Note: the PDK is modified. The flow below ran on ASAP7 with modified .lib files, in which the cells' delays, pin capacitances and power were randomly rescaled. The results are therefore not those of the original ASAP7. The other PDK files (.lef, .gds, wire RC) are unchanged.

**config.mk**
```make
export PLATFORM = asap7
export DESIGN_NAME = decode_issue_stage_flat
export DESIGN_NICKNAME = d
export VERILOG_FILES = /design/src/rtl/risc16_pkg.sv /design/src/rtl/decode_issue_stage_if.sv /design/src/rtl/regfile_8x16.sv /design/src/rtl/decode_issue_stage.sv /design/src/flat_wrapper.sv
export SDC_FILE = /design/constraint.sdc
export NUM_CORES = 1
export LEC_CHECK = 0
export ABC_AREA = 1
export BUFFER_PORTS_ARGS = -buffer_cell BUFx4_ASAP7_75t_R
export CORE_MARGIN = 0.5
export CORE_UTILIZATION = 35
export CORNER = TC
export DETAILED_ROUTE_END_ITERATION = 12
export SYNTH_ARGS = -nofsm -noshare
export SYNTH_HDL_FRONTEND = slang
export SYNTH_HIERARCHICAL = 1
export SYNTH_MINIMUM_KEEP_SIZE = 0
export SYNTH_SLANG_ARGS = --single-unit
export TC_NLDM_LIB_FILES = /design/modified/asap7sc7p5t_AO_RVT_TT_nldm_211120.lib /design/modified/asap7sc7p5t_INVBUF_RVT_TT_nldm_220122.lib /design/modified/asap7sc7p5t_OA_RVT_TT_nldm_211120.lib /design/modified/asap7sc7p5t_SIMPLE_RVT_TT_nldm_211120.lib /design/modified/asap7sc7p5t_SEQ_RVT_TT_nldm_220123.lib
```
**constraint.sdc**
```tcl
# times in ps, capacitances in fF
create_clock -name clk -period 365 [get_ports clk]
set_input_delay 18.25 -clock clk [delete_from_list [all_inputs] [get_ports clk]]
set_output_delay 18.25 -clock clk [all_outputs]
set_load 2 [all_outputs]
```
**src/rtl/risc16_pkg.sv**
```systemverilog
// Shared definitions for the 16-bit RISC core: opcodes, ALU selects,
// instruction field positions and the decode-to-ALU issue bundle.
package risc16_pkg;

    localparam int XLEN = 16;

    localparam logic [3:0] OP_ADD  = 4'd0;
    localparam logic [3:0] OP_SUB  = 4'd1;
    localparam logic [3:0] OP_AND  = 4'd2;
    localparam logic [3:0] OP_XOR  = 4'd3;
    localparam logic [3:0] OP_SHL  = 4'd4;
    localparam logic [3:0] OP_SHR  = 4'd5;
    localparam logic [3:0] OP_OR   = 4'd6;
    localparam logic [3:0] OP_ADDI = 4'd8;
    localparam logic [3:0] OP_NOP  = 4'd15;

    localparam logic [2:0] ALU_ADD = 3'b000;
    localparam logic [2:0] ALU_SUB = 3'b001;
    localparam logic [2:0] ALU_AND = 3'b010;
    localparam logic [2:0] ALU_XOR = 3'b011;
    localparam logic [2:0] ALU_SHL = 3'b100;
    localparam logic [2:0] ALU_SHR = 3'b101;
    localparam logic [2:0] ALU_OR  = 3'b110;

    localparam int OP_HI  = 15;
    localparam int OP_LO  = 12;
    localparam int RD_HI  = 11;
    localparam int RD_LO  = 9;
    localparam int RS1_HI = 8;
    localparam int RS1_LO = 6;
    localparam int RS2_HI = 5;
    localparam int RS2_LO = 3;
    localparam int IMM_HI = 5;
    localparam int IMM_LO = 0;

    typedef struct packed {
        logic [XLEN-1:0] a;
        logic [XLEN-1:0] b;
        logic [2:0]      sel;
        logic [2:0]      rd;
    } issue_bundle_t;

    function automatic logic [XLEN-1:0] sext_imm6(input logic [5:0] imm);
        return {{(XLEN-6){imm[5]}}, imm};
    endfunction

    // ADDI reuses the adder; undefined opcodes never issue so their select is don't-care
    function automatic logic [2:0] alu_sel_of(input logic [3:0] op);
        case (op)
            OP_ADD:  return ALU_ADD;
            OP_SUB:  return ALU_SUB;
            OP_AND:  return ALU_AND;
            OP_XOR:  return ALU_XOR;
            OP_SHL:  return ALU_SHL;
            OP_SHR:  return ALU_SHR;
            OP_OR:   return ALU_OR;
            default: return ALU_ADD;
        endcase
    endfunction

endpackage

```
**src/rtl/decode_issue_stage_if.sv**
```systemverilog
// Fetch, issue and writeback handshakes of the decode/issue stage.
interface decode_issue_stage_if #(parameter int DW = 16);
    logic          in_valid;
    logic          in_ready;
    logic [DW-1:0] in_instr;
    logic          out_valid;
    logic          out_ready;
    logic [DW-1:0] alu_a;
    logic [DW-1:0] alu_b;
    logic [2:0]    alu_sel;
    logic [2:0]    alu_rd;
    logic          wb_en;
    logic [2:0]    wb_addr;
    logic [DW-1:0] wb_data;
    logic          illegal;

    modport master (
        output in_valid, in_instr, out_ready, wb_en, wb_addr, wb_data,
        input  in_ready, out_valid, alu_a, alu_b, alu_sel, alu_rd, illegal
    );

    modport slave (
        input  in_valid, in_instr, out_ready, wb_en, wb_addr, wb_data,
        output in_ready, out_valid, alu_a, alu_b, alu_sel, alu_rd, illegal
    );
endinterface

```
**src/rtl/regfile_8x16.sv**
```systemverilog
// Architectural register file: two asynchronous reads, one synchronous write,
// r0 hardwired to zero.
module regfile_8x16 #(
    parameter int NREGS = 8,
    parameter int DW    = 16
) (
    input  logic          clk,
    input  logic          rst_n,
    input  logic [2:0]    i_raddr1,
    output logic [DW-1:0] o_rdata1,
    input  logic [2:0]    i_raddr2,
    output logic [DW-1:0] o_rdata2,
    input  logic          i_we,
    input  logic [2:0]    i_waddr,
    input  logic [DW-1:0] i_wdata
);

    logic [DW-1:0] r_mem [NREGS];

    always_ff @(posedge clk or negedge rst_n) begin
        if (!rst_n) begin
            for (int i = 0; i < NREGS; i++) r_mem[i] <= '0;
        end else if (i_we && i_waddr != 3'd0) begin
            r_mem[i_waddr] <= i_wdata;
        end
    end

    assign o_rdata1 = (i_raddr1 == 3'd0) ? '0 : r_mem[i_raddr1];
    assign o_rdata2 = (i_raddr2 == 3'd0) ? '0 : r_mem[i_raddr2];

endmodule

```
**src/rtl/decode_issue_stage.sv**
```systemverilog
// Decode and operand-issue stage: decodes one instruction per cycle, reads
// operands with writeback bypass, stalls on busy registers, registers the ALU bundle.
module decode_issue_stage
    import risc16_pkg::*;
#(
    parameter int NREGS = 8,
    parameter int DW    = 16
) (
    input logic                  clk,
    input logic                  rst_n,
    decode_issue_stage_if.slave  bus
);

    logic [3:0]    w_op;
    logic [2:0]    w_rd, w_rs1, w_rs2;
    logic          w_is_r, w_is_addi, w_is_nop, w_issue, w_undef;
    logic [DW-1:0] w_rf_rd1, w_rf_rd2, w_opa, w_opb;
    logic          w_byp1, w_byp2, w_busy1, w_busy2, w_busy_rd, w_hazard, w_accept;
    logic [NREGS-1:0] w_busy_nxt;

    logic [NREGS-1:0] r_busy;
    logic             r_out_valid;
    logic             r_illegal;
    issue_bundle_t    r_bundle;

    assign w_op  = bus.in_instr[OP_HI:OP_LO];
    assign w_rd  = bus.in_instr[RD_HI:RD_LO];
    assign w_rs1 = bus.in_instr[RS1_HI:RS1_LO];
    assign w_rs2 = bus.in_instr[RS2_HI:RS2_LO];

    always_comb begin
        w_is_r    = 1'b0;
        w_is_addi = 1'b0;
        w_is_nop  = 1'b0;
        case (w_op)
            OP_ADD, OP_SUB, OP_AND, OP_XOR, OP_SHL, OP_SHR, OP_OR: w_is_r = 1'b1;
            OP_ADDI: w_is_addi = 1'b1;
            OP_NOP:  w_is_nop  = 1'b1;
            default: ;
        endcase
    end

    assign w_issue = w_is_r | w_is_addi;
    assign w_undef = !w_issue && !w_is_nop;

    regfile_8x16 #(.NREGS(NREGS), .DW(DW)) u_rf (
        .clk      (clk),
        .rst_n    (rst_n),
        .i_raddr1 (w_rs1),
        .o_rdata1 (w_rf_rd1),
        .i_raddr2 (w_rs2),
        .o_rdata2 (w_rf_rd2),
        .i_we     (bus.wb_en),
        .i_waddr  (bus.wb_addr),
        .i_wdata  (bus.wb_data)
    );

    // A same-cycle writeback both forwards its data and lifts the RAW stall
    assign w_byp1 = bus.wb_en && (bus.wb_addr == w_rs1) && (w_rs1 != 3'd0);
    assign w_byp2 = bus.wb_en && (bus.wb_addr == w_rs2) && (w_rs2 != 3'd0);

    assign w_opa = w_byp1 ? bus.wb_data : w_rf_rd1;
    assign w_opb = w_is_addi ? sext_imm6(bus.in_instr[IMM_HI:IMM_LO])
                 : (w_byp2 ? bus.wb_data : w_rf_rd2);

    assign w_busy1   = (w_rs1 != 3'd0) && r_busy[w_rs1] && !w_byp1;
    assign w_busy2   = (w_rs2 != 3'd0) && r_busy[w_rs2] && !w_byp2;
    assign w_busy_rd = (w_rd  != 3'd0) && r_busy[w_rd];
    assign w_hazard  = w_issue && (w_busy1 || (w_is_r && w_busy2) || w_busy_rd);

    assign bus.in_ready = (!r_out_valid || bus.out_ready) && !w_hazard;
    assign w_accept     = bus.in_valid && bus.in_ready;

    // Clear first so that a set of the same bit in the same cycle wins
    always_comb begin
        w_busy_nxt = r_busy;
        if (bus.wb_en) w_busy_nxt[bus.wb_addr] = 1'b0;
        if (w_accept && w_issue && w_rd != 3'd0) w_busy_nxt[w_rd] = 1'b1;
        w_busy_nxt[0] = 1'b0;
    end

    always_ff @(posedge clk or negedge rst_n) begin
        if (!rst_n) begin
            r_busy      <= '0;
            r_out_valid <= 1'b0;
            r_bundle    <= '0;
            r_illegal   <= 1'b0;
        end else begin
            r_busy <= w_busy_nxt;
            if (w_accept && w_issue) begin
                r_out_valid  <= 1'b1;
                r_bundle.a   <= w_opa;
                r_bundle.b   <= w_opb;
                r_bundle.sel <= alu_sel_of(w_op);
                r_bundle.rd  <= w_rd;
            end else if (bus.out_ready) begin
                r_out_valid <= 1'b0;
            end
            if (w_accept && w_undef) r_illegal <= 1'b1;
        end
    end

    assign bus.out_valid = r_out_valid;
    assign bus.alu_a     = r_bundle.a;
    assign bus.alu_b     = r_bundle.b;
    assign bus.alu_sel   = r_bundle.sel;
    assign bus.alu_rd    = r_bundle.rd;
    assign bus.illegal   = r_illegal;

endmodule
```
**src/flat_wrapper.sv**
```systemverilog
// flat-port wrapper written by rule: the top's interface ports become plain ports
module decode_issue_stage_flat import risc16_pkg::*;
#(
    parameter int NREGS = 8,
    parameter int DW    = 16
)
  (clk, rst_n, bus_in_valid, bus_in_instr, bus_out_ready, bus_wb_en, bus_wb_addr, bus_wb_data, bus_in_ready, bus_out_valid, bus_alu_a, bus_alu_b, bus_alu_sel, bus_alu_rd, bus_illegal);
  decode_issue_stage_if #(.DW(DW)) bus_i ();
  input logic clk;
  input logic rst_n;
  input wire logic [$bits(bus_i.in_valid)-1:0] bus_in_valid;
  input wire logic [$bits(bus_i.in_instr)-1:0] bus_in_instr;
  input wire logic [$bits(bus_i.out_ready)-1:0] bus_out_ready;
  input wire logic [$bits(bus_i.wb_en)-1:0] bus_wb_en;
  input wire logic [$bits(bus_i.wb_addr)-1:0] bus_wb_addr;
  input wire logic [$bits(bus_i.wb_data)-1:0] bus_wb_data;
  output wire logic [$bits(bus_i.in_ready)-1:0] bus_in_ready;
  output wire logic [$bits(bus_i.out_valid)-1:0] bus_out_valid;
  output wire logic [$bits(bus_i.alu_a)-1:0] bus_alu_a;
  output wire logic [$bits(bus_i.alu_b)-1:0] bus_alu_b;
  output wire logic [$bits(bus_i.alu_sel)-1:0] bus_alu_sel;
  output wire logic [$bits(bus_i.alu_rd)-1:0] bus_alu_rd;
  output wire logic [$bits(bus_i.illegal)-1:0] bus_illegal;
  assign bus_i.in_valid = bus_in_valid;
  assign bus_i.in_instr = bus_in_instr;
  assign bus_i.out_ready = bus_out_ready;
  assign bus_i.wb_en = bus_wb_en;
  assign bus_i.wb_addr = bus_wb_addr;
  assign bus_i.wb_data = bus_wb_data;
  assign bus_in_ready = bus_i.in_ready;
  assign bus_out_valid = bus_i.out_valid;
  assign bus_alu_a = bus_i.alu_a;
  assign bus_alu_b = bus_i.alu_b;
  assign bus_alu_sel = bus_i.alu_sel;
  assign bus_alu_rd = bus_i.alu_rd;
  assign bus_illegal = bus_i.illegal;
  decode_issue_stage #(.NREGS(NREGS), .DW(DW)) u_core (.clk(clk), .rst_n(rst_n), .bus(bus_i));
endmodule
```
**asap7_excerpts/config.mk**
```make
# Excerpt of asap7/config.mk
# A value set with ?= is a default, which the design's own settings replace.
export DONT_USE_CELLS          = *x1p*_ASAP7* *xp*_ASAP7*
export DONT_USE_CELLS          += SDF* ICG*
export IO_PLACER_H             ?= M4
export IO_PLACER_V             ?= M5
export PLACE_DENSITY ?= 0.60
export MIN_ROUTING_LAYER       ?= M2
export MIN_CLK_ROUTING_LAYER   ?= M4
export MAX_ROUTING_LAYER       ?= M7
```
**asap7_excerpts/tech.lef**
```lef
# Excerpt of asap7/lef/asap7_tech_1x_201209.lef
LAYER M2
  TYPE ROUTING ;
  DIRECTION HORIZONTAL ;
  WIDTH 0.018 ;
  PITCH 0.045 0.036 ;
END M2
LAYER M3
  TYPE ROUTING ;
  DIRECTION VERTICAL ;
  PITCH 0.036 ;
  WIDTH 0.018 ;
END M3
LAYER M4
  TYPE ROUTING ;
  DIRECTION HORIZONTAL ;
  PITCH 0.048 ;
  WIDTH 0.024 ;
END M4
LAYER M5
  TYPE ROUTING ;
  DIRECTION VERTICAL ;
  PITCH 0.048 ;
  WIDTH 0.024 ;
END M5
LAYER M6
  TYPE ROUTING ;
  DIRECTION HORIZONTAL ;
  PITCH 0.064 ;
  WIDTH 0.032 ;
END M6
LAYER M7
  TYPE ROUTING ;
  DIRECTION VERTICAL ;
  PITCH 0.064 ;
  WIDTH 0.032 ;
  TYPE ROUTING ;
  DIRECTION VERTICAL ;
END M7
# Excerpt of asap7/lef/asap7sc7p5t_28_R_1x_220121a.lef
SITE asap7sc7p5t
  CLASS CORE ;
  SIZE 0.054 BY 0.270 ;
END asap7sc7p5t
```
**asap7_excerpts/setRC.tcl**
```tcl
# Excerpt of asap7/setRC.tcl
# Resistance in kohm and capacitance in fF, per um of wire. Final timing uses extracted values instead.
set_layer_rc -layer M2 -resistance 4.62311E-02 -capacitance 1.84542E-01
set_layer_rc -layer M3 -resistance 3.63251E-02 -capacitance 1.53955E-01
set_layer_rc -layer M4 -resistance 2.03083E-02 -capacitance 1.89434E-01
set_layer_rc -layer M5 -resistance 1.93005E-02 -capacitance 1.71593E-01
set_layer_rc -layer M6 -resistance 1.18619E-02 -capacitance 1.76146E-01
set_layer_rc -layer M7 -resistance 1.25311E-02 -capacitance 1.47030E-01
set_wire_rc -signal -resistance 3.23151E-02 -capacitance 1.73323E-01
set_wire_rc -clock -resistance 5.13971E-02 -capacitance 1.44549E-01
```
**asap7_excerpts/modified/cells.lib**
```liberty
/* modified .lib (not the original values) */
/* Excerpt of the modified library that the flow read. Cells: for some kinds of gate, the type with
   the most total area after synthesis. Some cells of the worst setup path after synthesis are
   included. Delay tables are given for some arcs of that path, cut to the rows and columns near its
   slews and loads. The other tables are samples, cut to their first index points. Units and nominal
   conditions, the same in each file, are given once. Everything else is left out. */
/* /design/modified/asap7sc7p5t_AO_RVT_TT_nldm_211120.lib (modified) */
library (asap7sc7p5t_AO_RVT_TT_nldm_211120) {
  delay_model : table_lookup;
  capacitive_load_unit (1,ff);
  leakage_power_unit : "1pW";
  time_unit : "1ps";
  voltage_unit : "1V";
  input_threshold_pct_fall : 50;
  input_threshold_pct_rise : 50;
  nom_voltage : 0.7;
  output_threshold_pct_fall : 50;
  output_threshold_pct_rise : 50;
  slew_lower_threshold_pct_fall : 10;
  slew_lower_threshold_pct_rise : 10;
  slew_upper_threshold_pct_fall : 90;
  slew_upper_threshold_pct_rise : 90;
  lu_table_template (delay_template_7x7_x1) {
    variable_1 : input_net_transition;
    variable_2 : total_output_net_capacitance;
  }
  cell (AO21x1_ASAP7_75t_R) {
    area : 0.08748;
    leakage_power () {
      value : 149.24;
    }
    pin (Y) {
      direction : output;
      function : "(A1 * A2) + (B)";
      max_capacitance : 46.08;
    }
    pin (A1) {
      direction : input;
      capacitance : 0.594947;
      rise_capacitance : 0.594947;
      fall_capacitance : 0.585803;
    }
    pin (A2) {
      direction : input;
      capacitance : 0.609921;
      rise_capacitance : 0.609921;
      fall_capacitance : 0.609483;
    }
    pin (B) {
      direction : input;
      capacitance : 0.610689;
      rise_capacitance : 0.604026;
      fall_capacitance : 0.610689;
    }
  }
  cell (AOI21x1_ASAP7_75t_R) {
    area : 0.11664;
    pin (Y) {
      direction : output;
      function : "(!A1 * !B) + (!A2 * !B)";
      max_capacitance : 23.04;
      timing () {
        related_pin : "A2";
        timing_sense : negative_unate;
        timing_type : combinational;
        cell_rise (delay_template_7x7_x1) {
          index_1 ("5, 10, 20");
          index_2 ("0.72, 1.44");
          values ( \
            "8.71539, 11.1201", \
            "9.881, 12.3154", \
            "11.9989, 14.5942" \
          );
        }
      }
    }
    pin (A1) {
      direction : input;
      capacitance : 1.1904;
      rise_capacitance : 1.17575;
      fall_capacitance : 1.1904;
    }
    pin (A2) {
      direction : input;
      capacitance : 1.03072;
      rise_capacitance : 1.03072;
      fall_capacitance : 1.02984;
    }
    pin (B) {
      direction : input;
      capacitance : 1.21378;
      rise_capacitance : 1.21378;
      fall_capacitance : 1.21167;
    }
  }
}
/* /design/modified/asap7sc7p5t_INVBUF_RVT_TT_nldm_220122.lib (modified) */
library (asap7sc7p5t_INVBUF_RVT_TT_nldm_211120) {
  lu_table_template (delay_template_7x7_x1) {
    variable_1 : input_net_transition;
    variable_2 : total_output_net_capacitance;
  }
  cell (BUFx2_ASAP7_75t_R) {
    area : 0.0729;
    leakage_power () {
      value : 349.251;
    }
    pin (Y) {
      direction : output;
      function : "A";
      max_capacitance : 92.16;
    }
    pin (A) {
      direction : input;
      capacitance : 0.737305;
      rise_capacitance : 0.737305;
      fall_capacitance : 0.737237;
    }
  }
  cell (BUFx4f_ASAP7_75t_R) {
    area : 0.11664;
    pin (Y) {
      direction : output;
      function : "A";
      max_capacitance : 184.32;
      timing () {
        related_pin : "A";
        timing_sense : positive_unate;
        timing_type : combinational;
        cell_rise (delay_template_7x7_x1) {
          index_1 ("20, 40, 80, 160");
          index_2 ("5.76, 11.52");
          values ( \
            "17.56, 21.8289", \
            "21.2597, 25.5829", \
            "26.2907, 30.6157", \
            "33.0585, 37.4763" \
          );
        }
      }
    }
    pin (A) {
      direction : input;
      capacitance : 1.38578;
      rise_capacitance : 1.38578;
      fall_capacitance : 1.38517;
    }
  }
  cell (INVx1_ASAP7_75t_R) {
    area : 0.04374;
    leakage_power () {
      value : 77.2498;
    }
    pin (Y) {
      direction : output;
      function : "!A";
      max_capacitance : 46.08;
      timing () {
        related_pin : "A";
        timing_sense : negative_unate;
        timing_type : combinational;
        cell_rise (delay_template_7x7_x1) {
          index_1 ("20, 40");
          index_2 ("0.72, 1.44, 2.88");
          values ( \
            "12.1729, 16.032, 22.2228", \
            "16.4744, 21.7335, 29.6479" \
          );
        }
      }
    }
    pin (A) {
      direction : input;
      capacitance : 0.743914;
      rise_capacitance : 0.743914;
      fall_capacitance : 0.743576;
    }
  }
}
/* /design/modified/asap7sc7p5t_OA_RVT_TT_nldm_211120.lib (modified) */
library (asap7sc7p5t_OA_RVT_TT_nldm_211120) {
  lu_table_template (delay_template_7x7_x1) {
    variable_1 : input_net_transition;
    variable_2 : total_output_net_capacitance;
  }
  power_lut_template (power_template_7x7_x1) {
    variable_1 : input_transition_time;
    variable_2 : total_output_net_capacitance;
  }
  cell (OAI21x1_ASAP7_75t_R) {
    area : 0.11664;
    leakage_power () {
      value : 324.997;
    }
    pin (Y) {
      direction : output;
      function : "(!A1 * !A2) + (!B)";
      max_capacitance : 46.08;
      timing () {
        related_pin : "A2";
        timing_sense : negative_unate;
        timing_type : combinational;
        cell_fall (delay_template_7x7_x1) {
          index_1 ("5, 10, 20, 40");
          index_2 ("0.72, 1.44");
          values ( \
            "7.22332, 9.12493", \
            "8.32685, 10.2447", \
            "10.1184, 12.2833", \
            "12.7965, 15.4117" \
          );
        }
      }
      internal_power () {
        related_pin : "B";
        when : "(!A1 * A2)";
        rise_power (power_template_7x7_x1) {
          index_1 ("5, 10, 20");
          index_2 ("0.72, 1.44");
          values ( \
            "0.193809, 0.195891", \
            "0.188164, 0.191934", \
            "0.185711, 0.186812" \
          );
        }
      }
    }
    pin (A1) {
      direction : input;
      capacitance : 1.07903;
      rise_capacitance : 1.07903;
      fall_capacitance : 1.06414;
    }
    pin (A2) {
      direction : input;
      capacitance : 0.923922;
      rise_capacitance : 0.923922;
      fall_capacitance : 0.923849;
    }
    pin (B) {
      direction : input;
      capacitance : 1.21317;
      rise_capacitance : 1.21109;
      fall_capacitance : 1.21317;
    }
  }
}
/* /design/modified/asap7sc7p5t_SIMPLE_RVT_TT_nldm_211120.lib (modified) */
library (asap7sc7p5t_SIMPLE_RVT_TT_nldm_211120) {
  lu_table_template (delay_template_7x7_x1) {
    variable_1 : input_net_transition;
    variable_2 : total_output_net_capacitance;
  }
  power_lut_template (power_template_7x7_x1) {
    variable_1 : input_transition_time;
    variable_2 : total_output_net_capacitance;
  }
  cell (AND2x2_ASAP7_75t_R) {
    area : 0.08748;
    leakage_power () {
      value : 188.73;
    }
    pin (Y) {
      direction : output;
      function : "(A * B)";
      max_capacitance : 92.16;
      timing () {
        related_pin : "A";
        timing_sense : positive_unate;
        timing_type : combinational;
        cell_rise (delay_template_7x7_x1) {
          index_1 ("5, 10, 20");
          index_2 ("1.44, 2.88");
          values ( \
            "14.9124, 17.6622", \
            "15.842, 18.5835", \
            "17.6136, 20.3504" \
          );
        }
      }
    }
    pin (A) {
      direction : input;
      capacitance : 0.608991;
      rise_capacitance : 0.608991;
      fall_capacitance : 0.59233;
    }
    pin (B) {
      direction : input;
      capacitance : 0.663166;
      rise_capacitance : 0.662791;
      fall_capacitance : 0.663166;
    }
  }
  cell (NAND2x1_ASAP7_75t_R) {
    area : 0.08748;
    leakage_power () {
      value : 191.595;
    }
    pin (Y) {
      direction : output;
      function : "(!A) + (!B)";
      max_capacitance : 46.08;
    }
    pin (A) {
      direction : input;
      capacitance : 1.26743;
      rise_capacitance : 1.26743;
      fall_capacitance : 1.22108;
    }
    pin (B) {
      direction : input;
      capacitance : 1.26762;
      rise_capacitance : 1.26572;
      fall_capacitance : 1.26762;
    }
  }
  cell (NAND2x2_ASAP7_75t_R) {
    area : 0.1458;
    pin (Y) {
      direction : output;
      function : "(!A) + (!B)";
      max_capacitance : 92.16;
      timing () {
        related_pin : "B";
        timing_sense : negative_unate;
        timing_type : combinational;
        cell_rise (delay_template_7x7_x1) {
          index_1 ("10, 20, 40, 80");
          index_2 ("5.76, 11.52, 23.04");
          values ( \
            "13.4557, 21.5737, 37.5964", \
            "15.961, 24.0437, 40.1655", \
            "21.0575, 29.4083, 45.3841", \
            "28.6366, 39.202, 55.9135" \
          );
        }
      }
    }
    pin (A) {
      direction : input;
      capacitance : 2.46022;
      rise_capacitance : 2.46022;
      fall_capacitance : 2.36485;
    }
    pin (B) {
      direction : input;
      capacitance : 2.61059;
      rise_capacitance : 2.60882;
      fall_capacitance : 2.61059;
    }
  }
  cell (NOR2x1_ASAP7_75t_R) {
    area : 0.08748;
    leakage_power () {
      value : 137.045;
    }
    pin (Y) {
      direction : output;
      function : "(!A * !B)";
      max_capacitance : 46.08;
      internal_power () {
        related_pin : "B";
        rise_power (power_template_7x7_x1) {
          index_1 ("5, 10, 20");
          index_2 ("0.72, 1.44, 2.88");
          values ( \
            "0.214396, 0.218598, 0.221617", \
            "0.207599, 0.214064, 0.215858", \
            "0.202932, 0.206377, 0.210205" \
          );
        }
      }
    }
    pin (A) {
      direction : input;
      capacitance : 1.00136;
      rise_capacitance : 0.963743;
      fall_capacitance : 1.00136;
    }
    pin (B) {
      direction : input;
      capacitance : 1.01718;
      rise_capacitance : 1.01718;
      fall_capacitance : 1.01471;
    }
  }
  cell (NOR2x2_ASAP7_75t_R) {
    area : 0.1458;
    pin (Y) {
      direction : output;
      function : "(!A * !B)";
      max_capacitance : 92.16;
      timing () {
        related_pin : "B";
        timing_sense : negative_unate;
        timing_type : combinational;
        cell_rise (delay_template_7x7_x1) {
          index_1 ("10, 20");
          index_2 ("2.88, 5.76");
          values ( \
            "8.23898, 11.9357", \
            "10.2464, 13.9441" \
          );
        }
      }
    }
    pin (A) {
      direction : input;
      capacitance : 1.93079;
      rise_capacitance : 1.86264;
      fall_capacitance : 1.93079;
    }
    pin (B) {
      direction : input;
      capacitance : 2.05083;
      rise_capacitance : 2.05083;
      fall_capacitance : 2.04352;
    }
  }
  cell (OR3x1_ASAP7_75t_R) {
    area : 0.08748;
    leakage_power () {
      value : 247.954;
    }
    pin (Y) {
      direction : output;
      function : "(A) + (B) + (C)";
      max_capacitance : 46.08;
      timing () {
        related_pin : "A";
        timing_sense : positive_unate;
        timing_type : combinational;
        cell_rise (delay_template_7x7_x1) {
          index_1 ("5, 10, 20");
          index_2 ("0.72, 1.44, 2.88");
          values ( \
            "12.5064, 15.3831, 20.8499", \
            "14.0816, 16.9528, 22.4282", \
            "16.7841, 19.6623, 25.1437" \
          );
        }
      }
    }
    pin (A) {
      direction : input;
      capacitance : 0.774877;
      rise_capacitance : 0.774877;
      fall_capacitance : 0.77213;
    }
    pin (B) {
      direction : input;
      capacitance : 0.724511;
      rise_capacitance : 0.709683;
      fall_capacitance : 0.724511;
    }
    pin (C) {
      direction : input;
      capacitance : 0.724886;
      rise_capacitance : 0.708675;
      fall_capacitance : 0.724886;
    }
  }
  cell (TIEHIx1_ASAP7_75t_R) {
    area : 0.04374;
    leakage_power () {
      value : 1.13111;
    }
    pin (H) {
      direction : output;
      function : "1";
    }
  }
  cell (XNOR2x1_ASAP7_75t_R) {
    area : 0.17496;
    leakage_power () {
      value : 329.934;
    }
    pin (Y) {
      direction : output;
      function : "(A * B) + (!A * !B)";
      max_capacitance : 46.08;
      timing () {
        related_pin : "A";
        timing_sense : positive_unate;
        timing_type : combinational;
        when : "B";
        cell_rise (delay_template_7x7_x1) {
          index_1 ("5, 10");
          index_2 ("0.72, 1.44");
          values ( \
            "16.5825, 18.4518", \
            "17.8174, 19.6046" \
          );
        }
      }
    }
    pin (A) {
      direction : input;
      capacitance : 2.03621;
      rise_capacitance : 1.99172;
      fall_capacitance : 2.03621;
    }
    pin (B) {
      direction : input;
      capacitance : 2.03191;
      rise_capacitance : 2.01729;
      fall_capacitance : 2.03191;
    }
  }
}
/* /design/modified/asap7sc7p5t_SEQ_RVT_TT_nldm_220123.lib (modified) */
library (asap7sc7p5t_SEQ_RVT_TT_nldm_220123) {
  lu_table_template (delay_template_7x7) {
    variable_1 : input_net_transition;
    variable_2 : total_output_net_capacitance;
  }
  power_lut_template (passive_power_template_7x1) {
    variable_1 : input_transition_time;
  }
  cell (DFFASRHQNx1_ASAP7_75t_R) {
    area : 0.37908;
    leakage_power () {
      value : 467.459;
    }
    pin (QN) {
      direction : output;
      function : "IQN";
      max_capacitance : 46.08;
      timing () {
        related_pin : "CLK";
        timing_sense : non_unate;
        timing_type : rising_edge;
        cell_fall (delay_template_7x7) {
          index_1 ("5, 10, 20");
          index_2 ("2.88, 5.76, 11.52");
          values ( \
            "49.0678, 58.8711, 74.6498", \
            "50.3301, 60.1334, 75.9156", \
            "52.7835, 62.5885, 78.3721" \
          );
        }
      }
    }
    pin (CLK) {
      direction : input;
      capacitance : 0.601769;
      rise_capacitance : 0.601769;
      fall_capacitance : 0.599425;
      internal_power () {
        when : "(!D * !RESETN * !SETN * !QN)";
        rise_power (passive_power_template_7x1) {
          index_1 ("5, 10");
          values ( \
            "0.160208, 0.158465" \
          );
        }
      }
    }
    pin (D) {
      direction : input;
      capacitance : 0.730183;
      rise_capacitance : 0.730183;
      fall_capacitance : 0.726382;
    }
    pin (RESETN) {
      direction : input;
      capacitance : 0.961727;
      rise_capacitance : 0.961727;
      fall_capacitance : 0.958521;
    }
    pin (SETN) {
      direction : input;
      capacitance : 1.40329;
      rise_capacitance : 1.40041;
      fall_capacitance : 1.40329;
    }
    ff (IQN,IQNN) {
      clear : "!SETN";
      clocked_on : "CLK";
      next_state : "!D";
      preset : "!RESETN";
    }
  }
}
```
The following results are with the modified .lib, not the original.
The excerpt's cells in the synthesized netlist.
Cells by type: DFFASRHQNx1 (count 159, total area 60.274 um^2); NOR2x1 (count 409, total area 35.779 um^2); OAI21x1 (count 174, total area 20.295 um^2); NAND2x1 (count 190, total area 16.621 um^2); INVx1 (count 170, total area 7.436 um^2); AND2x2 (count 75, total area 6.561 um^2); AO21x1 (count 55, total area 4.811 um^2); BUFx2 (count 51, total area 3.718 um^2); AOI21x1 (count 27, total area 3.149 um^2); BUFx4f (count 8, total area 0.933 um^2); OR3x1 (count 8, total area 0.700 um^2); NOR2x2 (count 4, total area 0.583 um^2); NAND2x2 (count 3, total area 0.437 um^2); XNOR2x1 (count 2, total area 0.350 um^2); TIEHIx1 (count 2, total area 0.087 um^2); other types (16) (count 134, total area 15.090 um^2); total (count 1471, total area 176.826 um^2).

Cell delays on the worst setup path before layout. Ideal clock, no wire load.

Kind: flip-flop to flip-flop. Clock arrival at the launching flip-flop: 0.0 ps.

Arcs: DFFASRHQNx1 (pins CLK to QN, edges rise to fall, input slew 0.0 ps, fanout 4, load 3.58 fF, arc delay 50.2 ps, output arrival 50.2 ps); INVx1 (pins A to Y, edges fall to rise, input slew 31.1 ps, fanout 1, load 1.27 fF, arc delay 18.1 ps, output arrival 68.2 ps); NAND2x1 (pins B to Y, edges rise to fall, input slew 20.6 ps, fanout 1, load 1.03 fF, arc delay 8.1 ps, output arrival 76.3 ps); AOI21x1 (pins A2 to Y, edges fall to rise, input slew 9.2 ps, fanout 1, load 0.92 fF, arc delay 10.4 ps, output arrival 86.7 ps); OAI21x1 (pins A2 to Y, edges rise to fall, input slew 16.7 ps, fanout 1, load 1.27 fF, arc delay 11.1 ps, output arrival 97.8 ps); NAND2x1 (pins B to Y, edges fall to rise, input slew 15.4 ps, fanout 1, load 0.96 fF, arc delay 9.1 ps, output arrival 106.9 ps); NOR2x1 (pins A to Y, edges rise to fall, input slew 12.0 ps, fanout 1, load 2.04 fF, arc delay 10.0 ps, output arrival 116.9 ps); NOR2x2 (pins B to Y, edges fall to rise, input slew 12.6 ps, fanout 2, load 3.68 fF, arc delay 9.8 ps, output arrival 126.7 ps); NOR3x2 (pins A to Y, edges rise to fall, input slew 13.6 ps, fanout 10, load 10.21 fF, arc delay 17.1 ps, output arrival 143.8 ps); NAND2x2 (pins B to Y, edges fall to rise, input slew 29.7 ps, fanout 10, load 12.82 fF, arc delay 28.5 ps, output arrival 172.2 ps); BUFx4f (pins A to Y, edges rise to rise, input slew 45.8 ps, fanout 10, load 10.17 fF, arc delay 25.3 ps, output arrival 197.5 ps); NOR2x1 (pins B to Y, edges rise to fall, input slew 19.1 ps, fanout 1, load 1.00 fF, arc delay 8.1 ps, output arrival 205.6 ps); NOR2x1 (pins A to Y, edges fall to rise, input slew 10.1 ps, fanout 1, load 0.73 fF, arc delay 7.1 ps, output arrival 212.7 ps).

Data arrival time: 212.7 ps. Data required time: 351.5 ps. Path slack: 138.7 ps.

The following results are with the modified .lib, not the original.
==> results by group <==
Worst setup path
  – Slowest cell delay on critical path: 106 ps
  – Critical R2R Launch: u_core/r_busy[7]
  – Most repeated library cell on the critical path: NOR2x1
  – Worst path buffer plus inverter count: 3
  – CP Launch Type: input pin
  – Beginning of the critical path: bus_in_instr[6]
  – Arrival time worst endpoint: 384 ps
  – Cell breakdown of the critical path: BUFx4 -> BUFx6f -> INVx3 -> OAI21x1 -> NOR2x1 -> NOR2x1 -> NOR2x1 -> OA21x2 -> AO21x1 -> NOR2x1 -> NOR2x1
  – Maximum fanout along the worst path: 82
  – Crit Path Category: in2reg
  – Family of cells with the greatest summed delay on the critical path: buffers and inverters
  – Critical Path RT: 409 ps
  – Critical Path Sink Type: register
  – Critical Path Slowest Stage Cell: INVx3

Floorplan
  – Placeable core region: 502 µm²
  – Initial standard-cell utilization of the core: 35.2%
  – Cell Rows: 83
  – Chip height: 23.5 µm
  – Die outline area: 551 µm²
  – Die Width: 23.5 µm
  – Boundary pin count: 81

Logic synthesis
  – Area leader, netlist: DFFASRHQNx1
  – Number of distinct library cell variants in the gate-level netlist after synthesis: 31
  – Summed instance area of the synthesized netlist: 177 µm²
  – Yosys synthesis warning count: 34
  – Synth top area share: 34.1%
  – Most area-consuming cells after synthesis: DFFASRHQNx1 (34%), NOR2x1 (20%), OAI21x1 (11%)
  – Post-synthesis cell count: 1471
  – Synth top cells by count: NOR2x1 (409), NAND2x1 (190), OAI21x1 (174)
  – Dominant cell by count in the synthesized netlist: NOR2x1
  – Share of synthesized area occupied by flip-flops and latches: 34.1%
  – Avg Inst Size Synth: 0.120 µm²
  – #FFs+latches synth: 159
  – Proportion of register bits with asynchronous set or reset after synthesis: 100%
  – Primary FF master, synth: DFFASRHQNx1

Layout
  – Fraction of final layout cells with drive strength greater than 1: 17.4%
  – Area taken by multi-input logic gates: 99.6 µm²
  – Synthesis-to-layout area growth: 14.0%
  – Area taken by flip-flops and latches: 60.3 µm²
  – Count of antenna diodes in the layout: 0
  – Layout Cells excl Fill: 1887
  – Number of fill cells in the layout: 2564
  – Layout Nets: 1748

Drt
  – Pre-Repair DR Iteration Count: 3
  – Via density per instance: 6.56
  – Post-route DRC: 0
  – Total routed wirelength: 4060 µm
  – Final routed wire length divided by cell count: 2.15 µm
  – Number of antenna-violating nets in the routed design: 0
  – Starting DRC count in detailed routing: 150
  – Vias after detailed routing: 12400

STA
  – Fin crit period: 340 ps
  – Maximum achievable frequency: 2.94 GHz
  – RSZ-0062 raised after global routing: no
  – Worst Max-Slew Pin Slew: 343 ps
  – Number of hold violations in the final report: 0
  – Final Max Slew Viols: 25
  – Final Worst Setup Slack: 24.9 ps
  – Max transition margin: -7.30%
  – Final Skew: 7.05 ps
  – Final setup violation count: 0
  – Sum Neg Setup Slack: 0 ps
  – Hold Slack: 4.24 ps
  – Share of the clock period used by the worst path after layout: 93.2%

Placement
  – Detailed placement HPWL: 2830 µm
  – Placer Congestion: 0.573
  – Port Buffer Count: 80
  – Cell total after placement: 1796
  – Setup slack at placement: 55.0 ps

Min path
  – Hold path start: bus_in_instr[0]
  – Class of the tightest hold or removal check: in2reg

Clocking
  – Max H-tree Level: 4
  – Clock buffers created by TritonCTS: 17
  – Maximum buffer depth of the clock tree: 2
  – TritonCTS sink count: 159
  – Clock slew seen by the registers of the worst setup and hold paths: 10 ps
  – Worst skew pair latency: 65 ps
  – Clock tree root buffer cell: BUFx8
  – TritonCTS clock tree: done

Status
  – Status: complete, but fails checks
  – Violated checks: slew limit

GRT
  – Number of global-route vias before repair: 11200
  – Wire length of the first global-routing pass: 6240 µm
  – Overall track demand over capacity in global routing: 9.10%
  – Pin count of the biggest net entering global routing: 83
  – Final global-route overflow total: 0

Run
  – Max-capacitance violation count: 0

Pwr
  – Total power density per cell area: 8800 nW/µm²
  – Cell leakage power: 0.253 µW
  – Peak ir drop on the vdd network: 4.69 mV
[cell usage in the layout (no fill, tap or decap), types with 5 or more instances in the layout]
master       synthesis  routed
INVx2                9      10
BUFx3               18       9
TIEHIx1              2     159
AOI21x1             27      27
INVx1              170     169
AO21x1              55      55
NOR2x1             409     409
BUFx6f              16       5
NOR3x1              19      19
BUFx4                0      80
NAND2x1            190     190
DFFASRHQNx1        159     159
OAI21x1            174     174
BUFx2               51      60
AND3x1              48      48
BUFx16f              0      16
OR3x1                8       8
BUFx8                0       6
AND2x2              75      75
AND2x4               8       8
INVx4                0       5
[per-layer routing]
| layer | part of all wire (%) | global-route usage [%] | wire (µm) | vias to the layer above |
|---|---|---|---|---|
| M7 | 0 | 0 | 0 | - |
| M6 | 0 | 0 | 0 | 0 |
| M2 | 43 | 23.3 | 1740 | 6907 |
| M4 | 9.2 | 2.26 | 375 | 76 |
| M3 | 46 | 17.0 | 1860 | 587 |
| M1 | - | - | - | 4802 |
| M5 | 2.3 | 2.18 | 93 | 0 |
[worst min-delay path: stages]
cell,delay (ps)
BUFx4,16
AND2x2,14
AO21x1,16
NOR2x1,7
NOR2x1,6
[registers in the layout, summed over array words and instances, names as in the netlist]
register	flops
u_core/u_rf/r_mem	112
u_core/bus.alu_a	16
u_core/bus.out_valid	1
u_core/r_busy	7
u_core/bus.alu_sel	3
u_core/bus.illegal	1
u_core/bus.alu_b	16
u_core/bus.alu_rd	3
[stage by stage]
stage / area [µm²] / total power (µW) / utilization (%)
floorplan: 184 / 1020 / -
global placement: 190 / 1170 / 37.8
detailed placement: 190 / 1170 / 37.8
CTS: 202 / 1780 / 40.1
global route: 202 / 1850 / 40.1
finish: 202 / 1770 / 40.1
[what timing repair did]
action                                 4_1_cts  5_1_grt
gates resized for setup                      0        0
hold buffers                                59        0
endpoints found under the hold margin      144        0
setup buffers                                0        0
[where the power goes]
group	total, µW	switching [µW]	leakage (µW)	internal (µW)
combinational	683	443	0.179	240
sequential	499	115	0.0462	384
clock	592	286	0.0280	307
total	1770	843	0.253	931
[cell families after synthesis]
group	count (synthesis)	share of synthesized area, %
AO/OA/AOI/OAI	262	16.4
buffers and inverters	276	9.54
other	2	0.0495
AND/OR/NAND/NOR	769	39.7
XOR/XNOR	3	0.289
flip-flops	159	34.1
[path summary, 6_finish.rpt]
check	to	slack, ps	cells past startpoint
min reg2reg	u_core/u_rf/r_mem[70]	43	1
max	u_core/bus.alu_a[4]	25	11
min	u_core/bus.alu_b[0]	4	5
min in group asynchronous	u_core/u_rf/r_mem[96]	11	4
max reg2reg	u_core/bus.alu_b[13]	63	12
max in group asynchronous	u_core/u_rf/r_mem[24]	275	5
[layout make-up]
cell class | count | share of cell area, %
flip-flops and latches | 159 | 29.9
clock buffers | 26 | 3.41
clock inverters | 6 | 0.253
multi-input cells | 1034 | 49.4
repair buffers | 154 | 7.04
tie cells | 159 | 3.45
well taps | 166 | 2.40
inverters | 183 | 4.13
No activity file was read; power rests on OpenSTA's default activity.
